===== config.mk =====
export PLATFORM = ihp-sg13g2
export DESIGN_NAME = seq_detect_ctrl
export DESIGN_NICKNAME = d
export VERILOG_FILES = /design/src/rtl/seq_detect_ctrl.sv
export SDC_FILE = /design/constraint.sdc
export NUM_CORES = 1
export LEC_CHECK = 0
export BUFFER_PORTS_ARGS = -buffer_cell sg13g2_buf_2
export CORE_MARGIN = 20
export CORE_UTILIZATION = 45
export CTS_CLUSTER_SIZE = 5
export DETAILED_ROUTE_END_ITERATION = 8
export GPL_ROUTABILITY_DRIVEN = 0
export PLACE_DENSITY_LB_ADDON = 0.12
export SYNTH_ARGS = -nofsm -noshare
export SYNTH_HDL_FRONTEND = slang
export SYNTH_SLANG_ARGS = --single-unit

===== constraint.sdc =====
create_clock -name clk -period 1.64 [get_ports clk]
set_clock_uncertainty 0.15 [all_clocks]
set_input_delay 0 -clock clk [delete_from_list [all_inputs] [get_ports clk]]
set_output_delay 0 -clock clk [all_outputs]
set_load 0.01 [all_outputs]

===== src/rtl/seq_detect_ctrl.sv =====
// seq_detect_ctrl: serializes a parallel word MSB-first into an embedded
// "1011" Moore detector and counts detector matches over the word.
// A one-cycle done pulse marks match_count as final for that word.
module seq_detect_ctrl #(
    parameter int WIDTH = 8,
    parameter int CNT_W = 4
) (
    input  logic             clk,
    input  logic             rst,
    input  logic             start,
    input  logic [WIDTH-1:0] din,
    input  logic             keep,
    input  logic             abort,
    output logic             busy,
    output logic             done,
    output logic [CNT_W-1:0] match_count,
    output logic             ser_j,
    output logic             det_w
);

    localparam int BW = $clog2(WIDTH);
    localparam logic [BW-1:0] LAST = BW'(WIDTH - 1);

    typedef enum logic [1:0] {
        C_IDLE,
        C_SHIFT,
        C_FLUSH,
        C_DONE
    } ctrl_t;

    typedef enum logic [2:0] {
        S_IDLE,
        S1,
        S10,
        S101,
        S1011
    } det_t;

    ctrl_t            ctrl_q;
    ctrl_t            ctrl_nxt;
    det_t             det_q;
    det_t             det_step;
    det_t             det_nxt;
    logic [WIDTH-1:0] sr;
    logic [BW-1:0]    bit_cnt;
    logic             accept;
    logic             kill;
    logic             det_clear;
    logic             count_en;

    // Handshake qualifiers: start only in IDLE, abort only while shifting/flushing
    always_comb begin
        accept    = (ctrl_q == C_IDLE) && start;
        kill      = abort && ((ctrl_q == C_SHIFT) || (ctrl_q == C_FLUSH));
        det_clear = (accept && !keep) || kill;
        // First SHIFT cycle excluded so a match carried over via keep is not counted twice
        count_en  = det_w && (((ctrl_q == C_SHIFT) && (bit_cnt != LAST)) ||
                              (ctrl_q == C_FLUSH));
        ser_j     = (ctrl_q == C_SHIFT) && sr[WIDTH-1];
        det_w     = (det_q == S1011);
    end

    // Controller state register
    always_ff @(posedge clk or posedge rst) begin
        if (rst) begin
            ctrl_q <= C_IDLE;
        end else begin
            ctrl_q <= ctrl_nxt;
        end
    end

    // Controller next-state and status outputs
    always_comb begin
        ctrl_nxt = ctrl_q;
        busy     = 1'b0;
        done     = 1'b0;
        case (ctrl_q)
            C_IDLE: begin
                if (start) begin
                    ctrl_nxt = C_SHIFT;
                end
            end
            C_SHIFT: begin
                busy = 1'b1;
                if (abort) begin
                    ctrl_nxt = C_IDLE;
                end else if (bit_cnt == '0) begin
                    ctrl_nxt = C_FLUSH;
                end
            end
            C_FLUSH: begin
                busy     = 1'b1;
                ctrl_nxt = abort ? C_IDLE : C_DONE;
            end
            C_DONE: begin
                done     = 1'b1;
                ctrl_nxt = C_IDLE;
            end
            default: ctrl_nxt = C_IDLE;
        endcase
    end

    // Detector state register
    always_ff @(posedge clk or posedge rst) begin
        if (rst) begin
            det_q <= S_IDLE;
        end else begin
            det_q <= det_nxt;
        end
    end

    // Detector next-state: advances on ser_j only in SHIFT, otherwise holds
    always_comb begin
        det_step = det_q;
        case (det_q)
            S_IDLE:  det_step = ser_j ? S1    : S_IDLE;
            S1:      det_step = ser_j ? S1    : S10;
            S10:     det_step = ser_j ? S101  : S_IDLE;
            S101:    det_step = ser_j ? S1011 : S10;
            S1011:   det_step = ser_j ? S1    : S10;
            default: det_step = S_IDLE;
        endcase
        det_nxt = det_q;
        if (det_clear) begin
            det_nxt = S_IDLE;
        end else if (ctrl_q == C_SHIFT) begin
            det_nxt = det_step;
        end
    end

    // Shift register and bit counter
    always_ff @(posedge clk or posedge rst) begin
        if (rst) begin
            sr      <= '0;
            bit_cnt <= '0;
        end else if (accept) begin
            sr      <= din;
            bit_cnt <= LAST;
        end else if (ctrl_q == C_SHIFT) begin
            sr <= {sr[WIDTH-2:0], 1'b0};
            if (bit_cnt != '0) begin
                bit_cnt <= bit_cnt - 1'b1;
            end
        end
    end

    // Saturating match counter, cleared on accept and on abort
    always_ff @(posedge clk or posedge rst) begin
        if (rst) begin
            match_count <= '0;
        end else if (accept || kill) begin
            match_count <= '0;
        end else if (count_en && (match_count != '1)) begin
            match_count <= match_count + 1'b1;
        end
    end

endmodule


==> results of run 1 <==
[cells in the final DEF (no fill, tap or decap)]
cell and count:
buf_1 9, nor2b_2 2, and4_1 3, a22oi_1 11, a21oi_1 10, buf_2 25, dfrbpq_1 20, nor3_1 6
o21ai_1 16, and2_1 4, nand3b_1 1, dlygate4sd3_1 11, inv_1 10, a21o_2 1, nor2b_1 4, nand3_1 3
nand2_1 11, nand2b_2 1, nor2_1 6, a221oi_1 2, nand4_1 2, nand2b_1 3, a21o_1 1
[through the flow]
step / instances / hold slack (ns) / area [um2] / setup slack [ns] / power, mW
2_1_floorplan: 125 / -0.0941 / 2000 / 0.528 / 1.23
3_3_place_gp: 146 / 0.0167 / 2120 / 0.503 / 1.26
3_5_place_dp: 146 / 0.0143 / 2120 / 0.469 / 1.27
4_1_cts: 162 / 0.0222 / 2340 / 0.437 / 1.45
5_1_grt: 162 / 0.0344 / 2340 / 0.303 / 1.52
6_report: 162 / 0.0302 / 2340 / 0.422 / 1.44
[flip-flops by register name, summed over array words and instances, names as in the netlist]
register / count
bit_cnt: 3
ctrl_q: 2
det_q: 3
match_count: 4
sr: 8
[kinds of logic after synthesis]
logic type,Yosys count,share of synthesized area [%]
simple gates,46,21.1
compound gates,41,20.6
flops,20,49.0
buf+inv,18,9.26
[routing by layer]
metal / part of all wire (%) / GRT usage [%] / vias to the layer above
Metal4: 1.6 / 0 / 0
Metal2: 55 / 13.4 / 444
Metal5: 0 / 0 / -
Metal1: - / - / 531
Metal3: 44 / 7.47 / 8
[worst register-to-register path, stage delays in order (launching register included)]
cell	delay, ns
dfrbpq_1	0.22
nor2_1	0.09
and2_1	0.16
buf_1	0.14
nand4_1	0.14
a221oi_1	0.18
[how the worst max path moves through the flow]
stage / slack [ns] / cells after the start / startpoint / to
global route: 0.30 / 6 / ctrl_q[1] / sr[1]
CTS: 0.44 / 4 / ctrl_q[0] / match_count[2]
floorplan: 0.53 / 6 / ctrl_q[0] / match_count[2]
finish: 0.42 / 5 / det_q[0] / match_count[2]
global placement: 0.50 / 5 / ctrl_q[0] / sr[0]
detailed placement: 0.47 / 4 / ctrl_q[0] / match_count[2]
[power by group through the flow]
stage	sequential, mW	clock [mW]	combinational [mW]
floorplan	0.918	0	0.311
global placement	0.939	0	0.320
detailed placement	0.944	0	0.324
CTS	0.933	0.172	0.342
global route	0.948	0.188	0.387
finish	0.933	0.164	0.342
[cell type report]
type / instances / share of cell area [%]
flip-flops and latches: 20 / 41.9
multi-input cells: 87 / 35.7
repair buffers: 40 / 18.2
inverters: 10 / 2.33
clock buffers: 5 / 1.94
[repair_timing]
| action | in CTS | in global routing |
|---|---|---|
| endpoints found under the hold margin | 20 | 0 |
| hold buffers | 11 | 0 |
| setup buffers | 0 | 0 |
| resized for setup | 0 | 0 |
==> metrics.txt, run 1 <==
status completed; Switching Share 25.9%; Die Y 107 um; Syn Std Cell Area 0.00200 mm2; internal power 1.07 mW; Max Slew Vio Count 0; Root Buffer buf_2; Worst Hold Class in -> reg; Sink Count 20; Mapped Cells 125; Clock Pin Slew Worst Setup and Hold Paths 0.06 ns; Initial Utilization 49.9%; leading area contributor after synthesis dfrbpq_1; Die Span X 107 um; Seq/Total Area, Yosys 49.0%; Worst Path Required 1.54 ns; family with the most delay on the worst path simple AND/OR/NAND/NOR gates; CP max stage delay 0.22 ns; Final Hold Vio Count 0; ant diodes 0; Syn Nets 138; fin util 58.4%; logic gate share of total power 23.8%; Layout Nets 177; Cell Rows 16; area grow syn2layout 17.1%; min Tclk post-route 1.22 ns; initial antenna violation count 0; drt total wl 3760 um; syn_area_per_cell 16.0 um2; critical path arrival 1.12 ns; # IOs 21; Cell Pwr Density 615 mW/mm2; register area 980 um2; Via density 6.07; worst path cell trace nor2_1, and2_1, buf_1, nand4_1, a221oi_1; wire per inst 23.2 um; Unique masters post-synth 24; fin crit share 74.3%; max frequency 821 MHz; Hold Path End det_q[2]; Sw Pwr 0.373 mW; CORE AREA 0.00401 mm2; Tap Count 0; Reg power frac 64.9%; Worst Tran Pin Value 0.241 ns; final antenna-violating net count 0; r2r worst-path depth 5; gr usage total 5.04%; CP Max Fanout 6; reg2reg end match_count[2]; Buffers on Ports 20; worst hold stages 5; RSZ-0062 raised after global routing false; synthesized flop and latch total 20; Post-route DRC 0; post-synth top area share 49.0%; grt total ovfl 0; reg2reg start det_q[0]; Via Count 983; Die ar. 0.0114 mm2; Metal4 WL 60 um; pin count of the biggest net entering global routing 9; Hold Crit Start keep; number of global-route vias before repair 998; DR pass1 iterations 4; Max VDD drop 4.28 mV; sum of routed wire segments on Metal2 2060 um; leakage 114 nW; relative slew slack 90.4%; Multi-input gate area 835 um2; max-fanout violation count 0; ys flop type dfrbpq_1; CP startpoint kind register; cts bufs inserted 5; critical path's slowest cell dfrbpq_1; YS warnings 1; synth top area cells dfrbpq_1, o21ai_1, a22oi_1, a21oi_1, nand2_1; initial DRC count 83; HPWL after DPL 2800 um; H-tree depth 2; Worst-Skew Late Latency 0.19 ns; critical path type reg -> reg; Post-synth top cells dfrbpq_1, o21ai_1, a22oi_1, nand2_1; setup TNS 0 ns; number of max-cap violations 0; crit path capture type register; clock power share 11.4%; Max Buffers Root-to-Sink 2; CTS tree done; final setup vio count 0; flop2flop setup slack 0.42 ns; first-pass GRT wire length 6110 um; fraction of layout cells with a size suffix above 1 17.9%; top-count cell post-synth dfrbpq_1; Metal3 routed WL 1640 um; fillcell total 228; WP buf/inv 1
No activity file was read; power rests on OpenSTA's default activity.
==> inputs of run 2 (changes only) <==
- clock period: 1.64 -> 1.3 ns (I/O delays scaled with it)
==> run 2 against run 1 <==
  * Via count is 3.4% higher
  * Sequential share of layout area is 0.26 points lower
  * Wire length is 3.7% higher
  * Final area is 0.62% higher
  * Register-to-register slack worse by 0.27 ns
  * Non-clock buffer count is 2 higher
  * Cell count is 1.2% higher
  * Clock-buffer cell count stayed put
  * Die area stayed put
  * Largest power group unchanged
==> metrics.txt, run 2 (synthesis results as in run 1) <==
status completed; Die ar. 0.0114 mm2 (unchanged); CP Max Fanout 8 (+2); Hold Path End det_q[0]; Multi-input gate area 835 um2 (unchanged); number of max-cap violations 0 (unchanged); initial antenna violation count 0 (unchanged); most frequent cells in the layout buf_2, dfrbpq_1, o21ai_1; critical path's slowest cell dlygate4sd3_1; commonest non-fill, non-tap cell in the layout buf_2; number of global-route vias before repair 989 (-0.90%); flop2flop setup slack 0.15 ns (-0.27 ns); Worst-Skew Late Latency 0.20 ns (about the same); wire per inst 23.8 um (+2.4%); CP max stage delay 0.34 ns (+0.12 ns); Via Count 1016 (+3.4%); family with the most delay on the worst path buffers and inverters; Root Buffer buf_2; min Tclk post-route 1.19 ns; crit path capture type register; Die Span X 107 um (unchanged); Buffers on Ports 20 (unchanged); Clock Pin Slew Worst Setup and Hold Paths 0.06 ns (about the same); Max Slew Vio Count 0 (unchanged); CTS tree done; Sink Count 20 (unchanged); Hold Crit Start keep; gr usage total 5.20% (+0.16 points); Max Buffers Root-to-Sink 2 (unchanged); RSZ-0062 raised after global routing false; final setup vio count 0 (unchanged); relative slew slack 85.0% (-5.4 points); r2r worst-path depth 4 (-1); Placed Area 0.00213 mm2 (+0.69%); setup TNS 0 ns (unchanged); worst path cell trace dlygate4sd3_1, buf_2, nor2b_1, buf_1, a22oi_1, o21ai_1; drt total wl 3900 um (+3.7%); register area 980 um2 (unchanged); Die Y 107 um (unchanged); Post-route DRC 0 (unchanged); Worst Path Required 1.20 ns (-0.34 ns); Final Hold Vio Count 0 (unchanged); worst hold stages 5 (unchanged); pin count of the biggest net entering global routing 9 (unchanged); reg2reg start ctrl_q[0]; Max VDD drop 6.85 mV (+60%); DR pass1 iterations 4 (unchanged); final worst slack 0.115 ns (-0.307 ns); area grow syn2layout 17.8%; WP buf/inv 3 (+2); Biggest register sr; leakage 115 nW (+1.6%); post-route cell area 0.00236 mm2 (+0.62%); biggest regs sr (8), match_count (4); H-tree depth 2 (unchanged); max-fanout violation count 0 (unchanged); Layout Nets 179 (+1.1%); pre-CTS WS 0.172 ns (-0.297 ns); first-pass GRT wire length 6200 um (+1.5%); max frequency 844 MHz; initial DRC count 53 (-36%); ant diodes 0 (unchanged); Cell Pwr Density 776 mW/mm2 (+26%); CP startpoint kind primary input; grt total ovfl 0 (unchanged); cts bufs inserted 5 (unchanged); # IOs 21 (unchanged); fraction of layout cells with a size suffix above 1 17.7% (-0.22 points); Post-CTS Setup Inserts 0 (unchanged); Worst Tran Pin Value 0.377 ns (+0.135 ns); Via density 6.20 (+2.1%); critical path type in -> reg; Initial Utilization 49.9% (unchanged); critical path arrival 1.09 ns (-0.03 ns); reg2reg end sr[4]; fin crit share 91.2%; HPWL after DPL 2870 um (+2.7%); CORE AREA 0.00401 mm2 (unchanged); Tap Count 0 (unchanged); Worst Hold Class in -> reg; final antenna-violating net count 0 (unchanged); fillcell total 216 (-5.3%); Cell Rows 16 (unchanged); Largest register FFs 8 (unchanged)
run 2: worst min-delay path, cell delays in order:
cell and delay (ns):
buf_2 0.06, inv_1 0.03, a22oi_1 0.06, o21ai_1 0.16, a21oi_1 0.04
run 2: layout make-up:
type                    count  area share [%]
flip-flops and latches     20            41.6
multi-input cells          87            35.4
repair buffers             42            18.7
inverters                  10            2.31
clock buffers               5            1.93
run 2: metrics by stage:
| stage | hold WS (ns) | std cells | total power, mW | utilization, % |
|---|---|---|---|---|
| floorplan | -0.0941 | 125 | 1.55 | - |
| CTS | 0.0199 | 164 | 1.83 | 58.8 |
| detailed placement | 0.0267 | 148 | 1.61 | 53.2 |
| finish | 0.0360 | 164 | 1.83 | 58.8 |
| global placement | 0.0258 | 148 | 1.59 | 53.2 |
| global route | 0.0672 | 164 | 1.93 | 58.8 |
run 2: how the worst max path moves through the flow:
stage	cells after the start	endpoint	startpoint
final	6	sr[4]	start
after floorplan	6	match_count[2]	ctrl_q[0]
after CTS	6	sr[4]	start
after global placement	5	match_count[1]	det_q[0]
after global routing	4	sr[4]	ctrl_q[0]
after detailed placement	4	sr[4]	ctrl_q[0]
run 2: routing by layer:
metal	vias to the layer above	global-route usage [%]	routed length [um]
Metal5	-	0	0
Metal4	0	0	34
Metal3	18	7.24	1610
Metal2	464	14.5	2250
Metal1	534	-	-
run 2: power breakdown:
group / internal [mW] / switching [mW] / total [mW]
registers: 1.07 / 0.107 / 1.18
clock network: 0.0765 / 0.128 / 0.205
logic: 0.200 / 0.244 / 0.444
run 2: what timing repair did:
action,in CTS,in global routing
gates resized for setup,0,0
hold buffers,11,0
hold endpoints to repair,19,0
==> inputs of run 3 (changes only) <==
- CORE_MARGIN: 20 -> unset
- clock period: 1.3 -> 1.25 ns (I/O delays scaled with it)
==> run 3 against run 2 <==
  * Wire length fell by 4.1%
  * Combinational power rose by 3%
  * Flip-flop and latch count did not move
  * Register-to-register slack got worse by 0.05 ns
  * Die area fell by 9.2%
  * Hold slack got worse by 0.021 ns
  * Sequential power rose by 3%
  * Largest power group unchanged
==> metrics.txt, run 3 (synthesis results as in run 1) <==
drt total wl 3740 um (-4.1%); Reg power frac 64.7% (+0.2 points); Sink Count 20 (unchanged); Initial Utilization 47.0% (-2.9 points); DR pass1 iterations 4 (unchanged); logic gate share of total power 24.2% (about the same); Via Count 992 (-2.4%); CP max stage delay 0.26 ns (-0.08 ns); Worst Tran Pin Value 0.214 ns (-0.163 ns); r2r worst-path depth 4 (unchanged); status completed; Via density 6.05 (-2.4%); fraction of layout cells with a size suffix above 1 18.3% (+0.61 points); cts bufs inserted 5 (unchanged); min Tclk post-route 1.15 ns; initial DRC count 56 (+5.7%); Clock Pin Slew Worst Setup and Hold Paths 0.06 ns (about the same); Biggest register sr; Max Slew Vio Count 0 (unchanged); Switching Share 25.6% (-0.56 points); Cell Pwr Density 804 mW/mm2 (+3.6%); reg2reg end match_count[2]; RSZ-0062 raised after global routing false; final antenna-violating net count 0 (unchanged); max frequency 873 MHz; CTS resizes 0 (unchanged); biggest regs sr (8), match_count (4); first-pass GRT wire length 6120 um (-1.3%); Post-CTS Setup Inserts 0 (unchanged); initial antenna violation count 0 (unchanged); Buffers on Ports 20 (unchanged); max-fanout violation count 0 (unchanged); Cell Rows 17 (+1); setup TNS 0 ns (unchanged); fin crit share 91.7%; ant diodes 0 (unchanged); Post-route DRC 0 (unchanged); most frequent cells in the layout buf_2, dfrbpq_1, o21ai_1; final setup vio count 0 (unchanged); Worst Hold Class in -> async; relative slew slack 91.5% (+6.5 points); Largest register FFs 8 (unchanged); Max VDD drop 3.05 mV (-56%); crit path capture type register; Die Y 102 um (-4.7%); critical path type reg -> reg; HPWL after DPL 2780 um (-3.0%); Worst-Skew Late Latency 0.20 ns (about the same); area grow syn2layout 17.4%; grt total ovfl 0 (unchanged); fillcell total 260 (+20%); CTS tree done; worst path cell trace nor2b_2, a21o_2, nand4_1, a221oi_1; critical path arrival 1.06 ns (-0.03 ns); CP startpoint kind register; reg2reg start ctrl_q[0]; Die ar. 0.0103 mm2 (-9.2%); clock power share 11.1% (about the same); wire per inst 22.8 um (-4.1%); H-tree depth 2 (unchanged); # IOs 21 (unchanged); CORE AREA 0.00426 mm2 (+6.2%); Sw Pwr 0.484 mW (+1.1%); Die Span X 102 um (-4.7%); CP Max Fanout 7 (-1); internal power 1.40 mW (+4.1%); pin count of the biggest net entering global routing 9 (unchanged); leakage 128 nW (+11%); gr usage total 5.39% (+0.19 points); Max Buffers Root-to-Sink 2 (unchanged); Tap Count 0 (unchanged); Tot Pwr 1.89 mW (+3.3%); Root Buffer buf_2; hold slack final 0.0152 ns (-0.0208 ns); Final Hold Vio Count 0 (unchanged); Layout Nets 179 (unchanged); critical path's slowest cell dfrbpq_1; number of global-route vias before repair 1035 (+4.7%); flop2flop setup slack 0.10 ns (-0.05 ns); Worst Path Required 1.16 ns (-0.04 ns); number of max-cap violations 0 (unchanged); commonest non-fill, non-tap cell in the layout buf_2
-- run 3: cell type report --
| type | instances | area, um2 | area share (%) |
|---|---|---|---|
| sequential | 20 | 980 | 41.7 |
| multi-input combinational | 87 | 835 | 35.5 |
| timing repair buffer | 42 | 434 | 18.5 |
| inverter | 10 | 54.4 | 2.32 |
| clock buffer | 5 | 45.4 | 1.93 |
-- run 3: critical path, delay by kind of cell, from the launching register on --
family / cells / cell delay (ns)
AND/OR/NAND/NOR: 2 / 0.28
flip-flops: 1 / 0.26
AO/OA/AOI/OAI: 2 / 0.32
-- run 3: layer usage --
layer	routed length [um]	part of all wire [%]	up-vias	GRT usage (%)
Metal3	1500	40	18	7.54
Metal2	2150	57	440	14.9
Metal1	-	-	534	-
Metal5	0	0	-	0
Metal4	92	2.5	0	0.141
-- run 3: metrics by stage --
stage               std cells  util (%)  worst slack [ns]  area, um2
floorplan                 125         -             0.138       2000
global placement          149      50.3             0.179       2140
detailed placement        149      50.3             0.120       2140
CTS                       164      55.2             0.102       2350
global route              164      55.2            0.0139       2350
finish                    164      55.2             0.104       2350
-- run 3: power groups by stage --
stage,sequential (mW),combinational (mW),clock [mW]
after global placement,1.23,0.427,0
after global routing,1.24,0.517,0.247
after floorplan,1.20,0.408,0
final,1.22,0.457,0.211
after CTS,1.22,0.454,0.218
after detailed placement,1.24,0.434,0
-- run 3: worst max path at each step --
stage | cells after the start | start | slack [ns] | endpoint
2_1_floorplan | 6 | ctrl_q[0] | 0.14 | match_count[2]
3_3_place_gp | 5 | det_q[0] | 0.18 | match_count[0]
3_5_place_dp | 4 | ctrl_q[0] | 0.12 | match_count[2]
4_1_cts | 4 | ctrl_q[0] | 0.10 | match_count[2]
5_1_grt | 4 | ctrl_q[0] | 0.01 | match_count[2]
6_report | 4 | ctrl_q[0] | 0.10 | match_count[2]
-- run 3: timing repair --
action | in CTS | in global routing
setup endpoints to repair | 0 | 0
endpoints found under the hold margin | 16 | 0
hold buffers | 10 | 0
